`src/rtl/ima_adpcm_pkg.sv`:
```
// Shared tables, limits and per-channel state type for the IMA ADPCM codec blocks.
package ima_adpcm_pkg;

    localparam int MAX_IDX = 88;
    localparam int PCM_MAX = 32767;
    localparam int PCM_MIN = -32768;

    localparam int STEP_TBL [89] = '{
            7,     8,     9,    10,    11,    12,    13,    14,    16,    17,
           19,    21,    23,    25,    28,    31,    34,    37,    41,    45,
           50,    55,    60,    66,    73,    80,    88,    97,   107,   118,
          130,   143,   157,   173,   190,   209,   230,   253,   279,   307,
          337,   371,   408,   449,   494,   544,   598,   658,   724,   796,
          876,   963,  1060,  1166,  1282,  1411,  1552,  1707,  1878,  2066,
         2272,  2499,  2749,  3024,  3327,  3660,  4026,  4428,  4871,  5358,
         5894,  6484,  7132,  7845,  8630,  9493, 10442, 11487, 12635, 13899,
        15289, 16818, 18500, 20350, 22385, 24623, 27086, 29794, 32767
    };

    // +8 does not fit a signed 4-bit value, so the entries are 5 bits wide.
    localparam logic signed [4:0] IDX_TBL [16] = '{
        -5'sd1, -5'sd1, -5'sd1, -5'sd1, 5'sd2, 5'sd4, 5'sd6, 5'sd8,
        -5'sd1, -5'sd1, -5'sd1, -5'sd1, 5'sd2, 5'sd4, 5'sd6, 5'sd8
    };

    typedef struct packed {
        logic signed [15:0] pred;
        logic [6:0]         idx;
    } ch_state_t;

endpackage

```
`src/rtl/ima_adpcm_step.sv`:
```
// One IMA ADPCM predictor/step-index update; purely combinational, shared with the encoder.
module ima_adpcm_step
    import ima_adpcm_pkg::*;
(
    input  ch_state_t  st_i,
    input  logic [3:0] code_i,
    output ch_state_t  st_o
);

    localparam logic signed [17:0] SAT_HI  = 18'(PCM_MAX);
    localparam logic signed [17:0] SAT_LO  = 18'(PCM_MIN);
    localparam logic [6:0]         IDX_TOP = 7'(MAX_IDX);
    localparam logic signed [7:0]  IDX_TOP_S = 8'(MAX_IDX);

    logic [6:0]         idx_safe;
    logic [15:0]        step;
    logic [16:0]        diff;
    logic signed [17:0] pred_ext;
    logic signed [17:0] sum;
    logic signed [4:0]  idx_adj;
    logic signed [7:0]  idx_sum;

    always_comb begin
        idx_safe = (st_i.idx > IDX_TOP) ? IDX_TOP : st_i.idx;
        step     = 16'(STEP_TBL[idx_safe]);

        diff = 17'(step >> 3);
        if (code_i[2]) diff = diff + 17'(step);
        if (code_i[1]) diff = diff + 17'(step >> 1);
        if (code_i[0]) diff = diff + 17'(step >> 2);

        pred_ext = $signed({{2{st_i.pred[15]}}, st_i.pred});
        if (code_i[3]) sum = pred_ext - $signed({1'b0, diff});
        else           sum = pred_ext + $signed({1'b0, diff});

        if (sum > SAT_HI)      st_o.pred = 16'sh7FFF;
        else if (sum < SAT_LO) st_o.pred = 16'sh8000;
        else                   st_o.pred = sum[15:0];

        idx_adj = IDX_TBL[code_i];
        idx_sum = $signed({1'b0, idx_safe}) + $signed({{3{idx_adj[4]}}, idx_adj});
        if (idx_sum < 8'sd0)          st_o.idx = 7'd0;
        else if (idx_sum > IDX_TOP_S) st_o.idx = IDX_TOP;
        else                          st_o.idx = idx_sum[6:0];
    end

endmodule

```
`src/rtl/ima_adpcm_decoder_mc.sv`:
```
// Multi-channel IMA ADPCM decoder with valid/ready streams and per-channel sop/eop framing.
// Optional header-load beats are enabled by defining ADPCM_HDR_LOAD_EN.
module ima_adpcm_decoder_mc
    import ima_adpcm_pkg::*;
#(
    parameter int N_CH = 2,
    parameter int CH_W = (N_CH > 1) ? $clog2(N_CH) : 1
) (
    input  logic               clk,
    input  logic               rst_n,
    input  logic               in_valid,
    output logic               in_ready,
    input  logic               in_sop,
    input  logic               in_eop,
    input  logic [CH_W-1:0]    in_ch,
    input  logic [3:0]         in_code,
`ifdef ADPCM_HDR_LOAD_EN
    input  logic               in_hdr,
    input  logic signed [15:0] in_hdr_pred,
    input  logic [6:0]         in_hdr_idx,
`endif
    output logic               out_valid,
    input  logic               out_ready,
    output logic               out_sop,
    output logic               out_eop,
    output logic [CH_W-1:0]    out_ch,
    output logic signed [15:0] out_sample,
    output logic               err_o
);

    ch_state_t          st_q [N_CH];
    ch_state_t          st_d [N_CH];
    logic [N_CH-1:0]    active_q, active_d;

    logic               out_valid_q, out_valid_d;
    logic               out_sop_q, out_sop_d;
    logic               out_eop_q, out_eop_d;
    logic [CH_W-1:0]    out_ch_q, out_ch_d;
    logic signed [15:0] out_sample_q, out_sample_d;
    logic               err_q, err_d;

    logic               accept;
    logic               ch_ok;
    logic               is_hdr;
    logic               do_dec;
    ch_state_t          hdr_st;
    ch_state_t          dec_in;
    ch_state_t          dec_out;

    assign in_ready = !out_valid_q | out_ready;

    // sop restarts the channel from zero state before this beat's code is applied.
    assign dec_in = in_sop ? '0 : st_q[in_ch];

    ima_adpcm_step u_step (
        .st_i   (dec_in),
        .code_i (in_code),
        .st_o   (dec_out)
    );

    always_comb begin
        st_d         = st_q;
        active_d     = active_q;
        out_valid_d  = out_valid_q & !out_ready;
        out_sop_d    = out_sop_q;
        out_eop_d    = out_eop_q;
        out_ch_d     = out_ch_q;
        out_sample_d = out_sample_q;

`ifdef ADPCM_HDR_LOAD_EN
        is_hdr      = in_hdr;
        hdr_st.pred = in_hdr_pred;
        hdr_st.idx  = (in_hdr_idx > 7'(MAX_IDX)) ? 7'(MAX_IDX) : in_hdr_idx;
`else
        is_hdr      = 1'b0;
        hdr_st      = '0;
`endif

        accept = in_valid & in_ready;
        ch_ok  = (int'(in_ch) < N_CH);
        do_dec = accept & ch_ok & !is_hdr & (in_sop | active_q[in_ch]);
        // Codes outside a packet (or on a nonexistent channel) are swallowed and flagged.
        err_d  = accept & !is_hdr & !do_dec;

        if (accept & is_hdr & ch_ok) begin
            st_d[in_ch]     = hdr_st;
            active_d[in_ch] = 1'b1;
        end

        if (do_dec) begin
            st_d[in_ch]     = dec_out;
            active_d[in_ch] = !in_eop;
            out_valid_d     = 1'b1;
            out_sop_d       = in_sop;
            out_eop_d       = in_eop;
            out_ch_d        = in_ch;
            out_sample_d    = dec_out.pred;
        end
    end

    always_ff @(posedge clk or negedge rst_n) begin
        if (!rst_n) begin
            for (int i = 0; i < N_CH; i++) st_q[i] <= '0;
            active_q     <= '0;
            out_valid_q  <= 1'b0;
            out_sop_q    <= 1'b0;
            out_eop_q    <= 1'b0;
            out_ch_q     <= '0;
            out_sample_q <= '0;
            err_q        <= 1'b0;
        end else begin
            for (int i = 0; i < N_CH; i++) st_q[i] <= st_d[i];
            active_q     <= active_d;
            out_valid_q  <= out_valid_d;
            out_sop_q    <= out_sop_d;
            out_eop_q    <= out_eop_d;
            out_ch_q     <= out_ch_d;
            out_sample_q <= out_sample_d;
            err_q        <= err_d;
        end
    end

    assign out_valid  = out_valid_q;
    assign out_sop    = out_sop_q;
    assign out_eop    = out_eop_q;
    assign out_ch     = out_ch_q;
    assign out_sample = out_sample_q;
    assign err_o      = err_q;

endmodule

```
`config.mk`:
```
export PLATFORM = ihp-sg13g2
export DESIGN_NAME = ima_adpcm_decoder_mc
export DESIGN_NICKNAME = d
export VERILOG_FILES = /design/src/rtl/ima_adpcm_pkg.sv /design/src/rtl/ima_adpcm_step.sv /design/src/rtl/ima_adpcm_decoder_mc.sv
export SDC_FILE = /design/constraint.sdc
export NUM_CORES = 1
export LEC_CHECK = 0
export BUFFER_PORTS_ARGS = -buffer_cell sg13g2_buf_1
export CAP_MARGIN = 10
export CORE_UTILIZATION = 55
export CTS_BUF_LIST = sg13g2_buf_2 sg13g2_buf_4 sg13g2_buf_8
export DETAILED_ROUTE_END_ITERATION = 7
export PLACE_DENSITY_LB_ADDON = 0.3
export RECOVER_POWER = 25
export SYNTH_ARGS = -nofsm -noshare
export SYNTH_HDL_FRONTEND = slang
export SYNTH_SLANG_ARGS = --single-unit
export TNS_END_PERCENT = 10
```
`constraint.sdc`:
```
create_clock -name clk -period 17.8 [get_ports clk]
set_input_delay 3.56 -clock clk [delete_from_list [all_inputs] [get_ports clk]]
set_output_delay 3.56 -clock clk [all_outputs]
set_load 0.1 [all_outputs]
```
-- Word-level counts from Yosys, hierarchy flattened
Memory sizes are Yosys's and may differ from the RTL's.
Index checks and enable logic that the tools add are counted.
- flip-flop bits (word level): 69
- bits in latches: 0
- RAM bits: 0
- memory bits (read-only): 4176
- input bits: 11
- output and inout bits: 22
- memories: 2
- memory list (memory ; depth ; width ; read ports ; clocked after Yosys merged registers in ; write ports ; RTL line ; RTL):
    (name not given) ; 128 ; 32 ; 1 ; 0 ; 0 ; ima_adpcm_step.sv:25 ; step = 16'(STEP_TBL[idx_safe]);
    (name not given) ; 16 ; 5 ; 1 ; 0 ; 0 ; ima_adpcm_step.sv:40 ; idx_adj = IDX_TBL[code_i];
- add/subtract/negate cells: 6
- $mul: 0
- divide/modulo/power cells: 0
- order comparisons: 11
- equality and inequality tests: 0
- shifts and indexed selects: 0
- multiplexer cells: 26
- bitwise logic cells: 9
- reductions and logical operators: 6
- operator list (kind ; number):
    $mux 23 ; 5
    $mux 16 ; 4
    $mux 17 ; 3
    $bwmux 46 ; 1
    $demux 23 s1 ; 1
    $mux 7 ; 3
    $add 16x18->18 ; 1
    $gt 18x16->1 const B ; 1
    $lt 18x16->1 const B ; 1
    $mux 18 ; 1
    $sub 16x18->18 ; 1
    $add 13x16->17 ; 1
    $add 17x14->17 ; 1
    $add 17x15->17 ; 1
    $mux 5 ; 2
    $add 8x5->8 ; 1
    $ge 8x8->1 const B ; 1
    $gt 8x8->1 const B ; 1
    $lt 8x1->1 const B ; 1
    $not 7->8 ; 1
    $gt 7x7->1 const B ; 1
    $ge 5x5->1 const B ; 1
    $not 4->5 ; 1
    $and 1x1->1 ; 4
    11 further kinds ; 19

-- Logic depth before layout (Yosys ltp)
Gate-level depths: netlist of the first run.
- depth in word-level cells: 23
- depth in mapped cells: 50
- depth with buffers taken out: 32

-- Modules after synthesis
Synthesis of the first run repeated with hierarchy kept, for this count alone.
- cells, all modules: 1775
- area total of the unflattened synthesis: 22144.8 µm²
- modules (own cells, without submodules) (module ; instances ; cells an instance ; area an instance (µm²)):
    ima_adpcm_step ; 1 ; 1536 ; 16607.3
    ima_adpcm_decoder_mc ; 1 ; 239 ; 5537.5

-- Least setup slack after synthesis of the first run
OpenSTA, ideal clock, no wires.
- path kind: in2reg
- from: input in_ch
- to: register out_sample_q[0] (netlist: out_sample[0])
- arrival: 8578 ps
- path slack: 9102 ps
- cell stages on the path: 47
- path buffers: 15
- path through: buf_8 > buf_16 > mux2_1 > buf_8 > and2_1 > buf_4 > a221oi_1 > buf_2 > nand3b_1 > a221oi_1 > or3_1 > buf_8 > nand3_1 > a221oi_1 > a21oi_2 > nand3_1 > buf_4 > nand2_2 > (+11 left out) > a221oi_1 > or2_1 > buf_8 > a221oi_1 > or3_1 > nand3_1 > a22oi_1 > o21ai_1 > buf_4 > a21o_2 > a21o_2 > o21ai_1 > a21o_1 > buf_8 > buf_16 > o21ai_1 > a21oi_1 > a21o_1
- cells in the longest elaborated chain, start to end: 22
- ends and longest elaborated chain (element ; RTL line ; RTL):
    start: declaration ; ima_adpcm_decoder_mc.sv:15 ; input logic [CH_W-1:0] in_ch,
    $not 1->2 (not written as such) ; ima_adpcm_decoder_mc.sv:53 ; assign dec_in = in_sop ? '0 : st_q[in_ch];
    $mux 23 (not written as such) (3 in series) ; ima_adpcm_decoder_mc.sv:53 ;
    $mux 23 ; ima_adpcm_decoder_mc.sv:53 ;
    $gt 7x7->1 ; ima_adpcm_step.sv:24 ; idx_safe = (st_i.idx > IDX_TOP) ? IDX_TOP : st_i.idx;
    $mux 7 ; ima_adpcm_step.sv:24 ;
    $not 7->8 (not written as such) ; ima_adpcm_step.sv:25 ;
    $mem_v2 128x32 / $ge 8x8->1 (equally long branches) ; n/a ;
    $mux 16 (not written as such) (2 in series) ; ima_adpcm_step.sv:25 ;
    (+3 left out) ; n/a ;
    $mux 17 ; ima_adpcm_step.sv:29 ; if (code_i[1]) diff = diff + 17'(step >> 1);
    $add 17x14->17 ; ima_adpcm_step.sv:30 ; if (code_i[0]) diff = diff + 17'(step >> 2);
    $mux 17 ; ima_adpcm_step.sv:30 ;
    $add 16x18->18 / $sub 16x18->18 (equally long branches) ; ima_adpcm_step.sv:34, ima_adpcm_step.sv:33 ;
    $mux 18 ; ima_adpcm_step.sv:33 ; if (code_i[3]) sum = pred_ext - $signed({1'b0, diff});
    $lt 18x16->1 ; ima_adpcm_step.sv:37 ; else if (sum < SAT_LO) st_o.pred = 16'sh8000;
    $mux 16 ; ima_adpcm_step.sv:37 ;
    $mux 16 ; ima_adpcm_step.sv:36 ; if (sum > SAT_HI) st_o.pred = 16'sh7FFF;
    end signal: assignment ; ima_adpcm_decoder_mc.sv:118 ; out_sample_q <= out_sample_d;
    end: declaration ; ima_adpcm_decoder_mc.sv:39 ; logic signed [15:0] out_sample_q, out_sample_d;
Parallel ways exist; a longest one is shown, timed or not. The select of a mux whose other input is x is not followed.
A chain may end at the register's enable or synchronous reset.

-- Worst setup path after layout of the first run
- from: input in_ch
- to: register, netlist name st_q[11]
- cells in the longest elaborated chain, start to end: 23
- ends and longest elaborated chain (element ; RTL line ; RTL):
    $not 1->2 (not written as such) ; ima_adpcm_decoder_mc.sv:53, ima_adpcm_decoder_mc.sv:91 ;
    $mux 23 (not written as such) (3 in series) ; ima_adpcm_decoder_mc.sv:53 ;
    $mux 23 ; ima_adpcm_decoder_mc.sv:53 ;
    $gt 7x7->1 ; ima_adpcm_step.sv:24 ;
    $mux 7 ; ima_adpcm_step.sv:24 ;
    $not 7->8 (not written as such) ; ima_adpcm_step.sv:25 ;
    $mem_v2 128x32 / $ge 8x8->1 (equally long branches) ; n/a ;
    $mux 16 (not written as such) (2 in series) ; ima_adpcm_step.sv:25 ;
    (+4 left out) ; n/a ;
    $add 17x14->17 ; ima_adpcm_step.sv:30 ;
    $mux 17 ; ima_adpcm_step.sv:30 ;
    $add 16x18->18 / $sub 16x18->18 (equally long branches) ; ima_adpcm_step.sv:34, ima_adpcm_step.sv:33 ;
    $mux 18 ; ima_adpcm_step.sv:33 ;
    $lt 18x16->1 ; ima_adpcm_step.sv:37 ;
    $mux 16 ; ima_adpcm_step.sv:37 ;
    $mux 16 ; ima_adpcm_step.sv:36 ;
    $bwmux 46 ; ima_adpcm_decoder_mc.sv:91 ; st_d[in_ch] = dec_out;
Parallel ways exist; a longest one is shown, timed or not. The select of a mux whose other input is x is not followed.

==> results of run 1 <==
[kinds of logic (layout without fill, tap and decap cells)]
kind of cell / count (synthesis) / in the layout / share of synthesized area, %
simple gates: 865 / 865 / 33.8
xor+xnor: 83 / 83 / 5.18
buf+inv: 325 / 281 / 14.5
flops: 69 / 69 / 14.5
compound gates: 592 / 592 / 26.8
mux: 67 / 67 / 5.24
[stage by stage]
step | total power, mW | area, um^2
floorplan | 1.41 | 23300
global placement | 1.54 | 21700
detailed placement | 1.57 | 21700
CTS | 1.69 | 22100
global route | 1.84 | 22100
finish | 1.71 | 22100
[state kept, by name, summed over array words and instances, names as in the netlist]
signal / flops
out_valid: 1
err_o: 1
out_sample: 16
st_q: 46
out_sop: 1
out_ch: 1
active_q: 2
out_eop: 1
[layout make-up]
type                    instances  area (um^2)  area share (%)
multi-input cells            1607        16500            74.6
flip-flops and latches         69         3380            15.3
repair buffers                217         1570            7.12
clock buffers                  17          401            1.81
inverters                      36          198           0.894
clock inverters                11         59.9           0.271
[worst min-delay path: cells and delay by family, from the launching register on]
kind / cells / cell delay, ns
flip-flops: 1 / 0.17
AND/OR/NAND/NOR: 1 / 0.03
AO/OA/AOI/OAI: 1 / 0.04
[path summary, 6_finish.rpt]
check                         from           to  depth (start not counted)
setup / recovery             in_ch     st_q[11]                         41
setup reg to reg           st_q[6]     st_q[11]                         38
hold / removal             out_sop      out_sop                          2
max in group asynchronous    rst_n     st_q[14]                          4
min in group asynchronous    rst_n  active_q[0]                          1
hold reg to reg            out_sop      out_sop                          2
[per-layer routing]
layer,wire length (um),vias to the layer above
Metal5,421,-
Metal2,24700,6776
Metal1,-,6973
Metal4,5440,68
Metal3,25400,946
[synth_stat cells, types with 44 or more instances]
library cell | instances | area, um^2
xnor2_1 | 71 | 1030
and2_1 | 44 | 399
or2_1 | 60 | 544
buf_1 | 128 | 929
a221oi_1 | 74 | 1070
nand3_1 | 72 | 653
a21o_1 | 78 | 991
nor2_1 | 183 | 1330
nor3_1 | 68 | 617
mux2_1 | 66 | 1200
a22oi_1 | 46 | 499
buf_2 | 80 | 726
buf_4 | 54 | 784
o21ai_1 | 185 | 1680
nand2_1 | 187 | 1360
a21oi_1 | 193 | 1750
dfrbpq_1 | 69 | 3380
[report_power, final]
part           internal [mW]  switching [mW]  total, mW
Combinational          0.439           0.823       1.26
Clock                 0.0712          0.0424      0.115
Sequential             0.307          0.0281      0.335
Total                  0.817           0.894       1.71
==> metrics.yaml, run 1 <==
clk_latency_ns: 0.23
die_area_um2: 57900
ios: 33
grt-ovfl-total: 0
fmax_mhz: 91.6
fp.coreArea_um2: 41800
hpwl_um: 45200
slew_violations: 0
avgSynthCellArea_um2: 11.6
viasPerCell: 7.54
fin_ws_ns: 6.89
synthCells: 2001
post-cts-setup-buffers: 0
layout_commonest_cell: "buf_1"
grt_pass1_wl_um: 88600
ys_warn_count: 1
tap_cells: 0
period_minus_slack_ns: 10.91
synth.distinct_cells: 39
min_path_type: "flop to flop"
dp_cells: 1929
drv_cap: 0
p_per_area_nw_per_um2: 77.4
cts_buffer_depth: 2
drv_fanout: 1
fillers: 2559
htree_levels: 4
dr.pass1.iters: 5
ant_nets: 0
final_cells: 1957
routedWlPerCell_um: 28.6
ir_drop_v: 0.00134
drc: 0
rows: 54
die_w_um: 241
drtIter0Drc: 1518
port-buffer-count: 32
ys_ff_latch: 69
cts_tree: "done"
drive_above_1_share_pct: 2.91
antennaDiodeCount: 0
cts_resized: 0
violations: "max-fanout violations"
grt_max_degree: 17
use_metal4_pct: 0.634
cts_hold_buffers: 0
hold_violations: 0
postSynthNetCount: 2012
place_ws_ns: 6.89
arrival_ns: 11.02
start_util_pct: 55.6
clock-skew-final_ns: 0.00654
crit_slowest_cell: "nand4_1"
slew_headroom_pct: 73.9
worstMarginPinSlew_ns: 0.654
gp_congestion: 0.636
final_util_pct: 52.9
start_kind: "input port"
cts-root-buf: "buf_8"
grt_antenna_before_repair: 0
die_h_um: 241
grt_pass1_vias: 13718
hold_ws_ns: 0.278
mostFrequentLayoutCells: "buf_1 (217), a21oi_1 (193), nand2_1 (187)"
leakage_nw: 1310
final_nets: 1959
cp_max_fo: 8
path_delay_family: "simple AND/OR/NAND/NOR gates"
setup_tns_ns: 0
ys.flop_type: "dfrbpq_1"
syn2layout_area_growth_pct: -4.85
cp-end-kind: "flop"
path_clk_slew_ns: 0.03
setup_viol: 0
crit_path_max_incr_delay_ns: 0.41
cp_num_buf_inv: 9
reg2reg_slack_ns: 10.48
grt_usage_pct: 12.5
outcome: "finished, violations left"
grtUsagemetal2_pct: 30.7
busiest_layer: "Metal2"
vias: 14763
worstSetupPathType: "input port to flop"
required_ns: 17.91
cpMostUsedCell: "buf_1"
numCtsBuffers: 17
grtUsagemetal3_pct: 20.0
post-route-period-util_pct: 61.3
drt-total-wl_um: 55900
syn_area_um2: 23300
grt_setup_unrepaired: "no"
ys_seq_area_share_pct: 14.5
clock-sinks: 69
No activity file was read; power rests on OpenSTA's default activity.
==> run 2: changes to the inputs <==
- clock period: 17.8 -> 9.1 ns (I/O delays scaled with it)
==> run 2 against run 1 <==
The run still ends with max-fanout violations unresolved. Sequential power is 95% higher. Critical path depth fell by 3. Hold slack better by 0.026 ns. Global-route usage decreased by 0.098 points. Cell count up 0.97%. Largest cell class unchanged. Count of clock-buffer cells in the layout unchanged. Critical path type unchanged. Combinational power rose by 98%. Flip-flop and latch count is the same. Non-clock buffer count grew 19. Final area is 0.76% higher. Worst setup slack lost 6.4 ns. Largest power group unchanged.
==> metrics.yaml, run 2 (same netlist as run 1, synthesis figures left out) <==
wl_metal2_um: 24900  # was 24700 um
final_nets: 1978  # was 1959
routedWlPerCell_um: 28.3  # was 28.6 um
grt_max_degree: 17  # unchanged
crit_path_max_incr_delay_ns: 0.49  # was 0.41 ns
clk_latency_ns: 0.22  # was 0.23 ns
grt_usage_pct: 12.4  # was 12.5%
hold_violations: 0  # unchanged
cp_max_fo: 8  # unchanged
cp_num_buf_inv: 6  # was 9
fmax_mhz: 116
worstSetupPathType: "input port to flop"  # unchanged
grt_antenna_before_repair: 0  # unchanged
drv_fanout: 1  # unchanged
layout_commonest_cell: "buf_1"  # unchanged
ios: 33  # unchanged
syn2layout_area_growth_pct: -4.12  # was -4.85%
ir_drop_v: 0.00266  # was 0.00134 V
fp.coreArea_um2: 41800  # unchanged
required_ns: 9.20  # was 17.91 ns
post-route-period-util_pct: 94.4
clock-sinks: 69  # unchanged
worst-path-stages: 38  # was 41
gp_congestion: 0.587  # was 0.636
ant_nets: 0  # unchanged
dr.pass1.iters: 5  # unchanged
drtIter0Drc: 1340  # was 1518
worstMarginPinSlew_ns: 0.583  # was 0.654 ns
largest_reg_flops: 46  # unchanged
rows: 54  # unchanged
hpwl_um: 45100  # was 45200 um
antennaDiodeCount: 0  # unchanged
leakage_nw: 1300  # was 1310 nW
die_area_um2: 57900  # unchanged
cts_resized: 0  # unchanged
route.metal4.wl_um: 5320  # was 5440 um
largest-register: "st_q"  # unchanged
grt_pass1_wl_um: 88400  # was 88600 um
p_per_area_nw_per_um2: 151  # was 77.4 nW/um^2
path_delay_family: "compound AO/OA/AOI/OAI gates"  # was simple AND/OR/NAND/NOR gates
path_clk_slew_ns: 0.03  # about the same
multi_input_area_um2: 16500  # unchanged
drc: 0  # unchanged
outcome: "finished, violations left"  # unchanged
drv_cap: 0  # unchanged
cts_tree: "done"  # unchanged
port-buffer-count: 32  # unchanged
viasPerCell: 7.53  # was 7.54
start_kind: "input port"  # unchanged
r2r_cells: 36  # was 38
die_w_um: 241  # unchanged
setup_viol: 0  # unchanged
slew_headroom_pct: 76.8  # was 73.9%
cts-root-buf: "buf_8"  # unchanged
cts_buffer_depth: 2  # unchanged
regArea_um2: 3380  # unchanged
drt-total-wl_um: 55900  # about the same
final_area_um2: 22300  # was 22100 um^2
setup_tns_ns: 0  # unchanged
tap_cells: 0  # unchanged
numCtsBuffers: 17  # unchanged
hold_depth: 2  # unchanged
mostFrequentLayoutCells: "buf_1 (225), a21oi_1 (193), nand2_1 (187)"  # was buf_1 (217), a21oi_1 (193), nand2_1 (187)
slew_violations: 0  # unchanged
violations: "max-fanout violations"  # unchanged
clock-skew-final_ns: 0.00459  # was 0.00654 ns
grt_setup_unrepaired: "no"  # unchanged
die_h_um: 241  # unchanged
start_util_pct: 55.6  # unchanged
cp-end-kind: "flop"  # unchanged
crit_slowest_cell: "a221oi_1"  # was nand4_1
arrival_ns: 8.69  # was 11.02 ns
period_minus_slack_ns: 8.59
postPlaceCellArea_um2: 21700  # about the same
wl_metal3_um: 25100  # was 25400 um
htree_levels: 4  # unchanged
min_path_type: "flop to flop"  # unchanged
drive_above_1_share_pct: 3.44  # was 2.91%
grt_pass1_vias: 13864  # was 13718
grt-ovfl-total: 0  # unchanged
fillers: 2524  # was 2559
vias: 14889  # was 14763
## run 2: cell count changes in the layout (fill, tap and decap cells not counted)
cell and change:
buf_2 +9, buf_1 +8, buf_4 +2
## run 2: repair_timing
item | 4_1_cts | 5_1_grt
setup buffers | 0 | 12
hold buffers | 0 | 0
endpoints found under the setup margin | 0 | 42
hold endpoints to repair | 0 | 0
## run 2: worst paths after layout
path / startpoint / slack (ns) / to
worst max-delay path: in_ch / 0.51 / st_q[36]
min in group asynchronous: rst_n / 1.87 / err_o
worst max register to register: st_q[3] / 2.19 / st_q[36]
max in group asynchronous: rst_n / 6.32 / out_sample[14]
worst min register to register: st_q[22] / 0.30 / st_q[22]
worst min-delay path: st_q[22] / 0.30 / st_q[22]
## run 2: layout make-up
type                            instances  area share [%]
Inverter                               36           0.887
Sequential cell                        69            15.2
Multi-Input combinational cell       1607            74.1
Clock buffer                           17            1.80
Clock inverter                         11           0.269
Timing Repair Buffer                  236            7.82
## run 2: where the power goes
group | switching [mW] | total, mW | internal, mW
clock | 0.0834 | 0.224 | 0.139
combinational | 1.63 | 2.50 | 0.872
sequential | 0.0528 | 0.653 | 0.600
total | 1.76 | 3.37 | 1.61
## run 2: stage by stage
| stage | hold WS [ns] | setup slack [ns] | util [%] | std cells | power [mW] |
|---|---|---|---|---|---|
| global route | 0.315 | 0.00991 | 53.3 | 1976 | 3.62 |
| floorplan | 0.275 | 2.14 | - | 2001 | 2.75 |
| detailed placement | 0.294 | 0.183 | 52.0 | 1936 | 3.08 |
| finish | 0.304 | 0.509 | 53.3 | 1976 | 3.37 |
| global placement | 0.272 | 0.377 | 52.0 | 1936 | 3.04 |
| CTS | 0.306 | 0.396 | 53.1 | 1964 | 3.32 |
## run 2: worst register-to-register path, delay by kind of cell, from the launching register on
kind	cells	stage delay (ns)
buf+inv	4	0.77
flops	1	0.26
compound gates	21	4.00
simple gates	9	1.33
mux	2	0.46
## run 2: metal layers
metal   part of all wire (%)  vias up  global-route usage [%]
Metal3                    45      926                    19.8
Metal5                   1.2        -                   0.210
Metal2                    44     6871                    30.1
Metal4                   9.5       83                   0.869
Metal1                     -     7009                       -
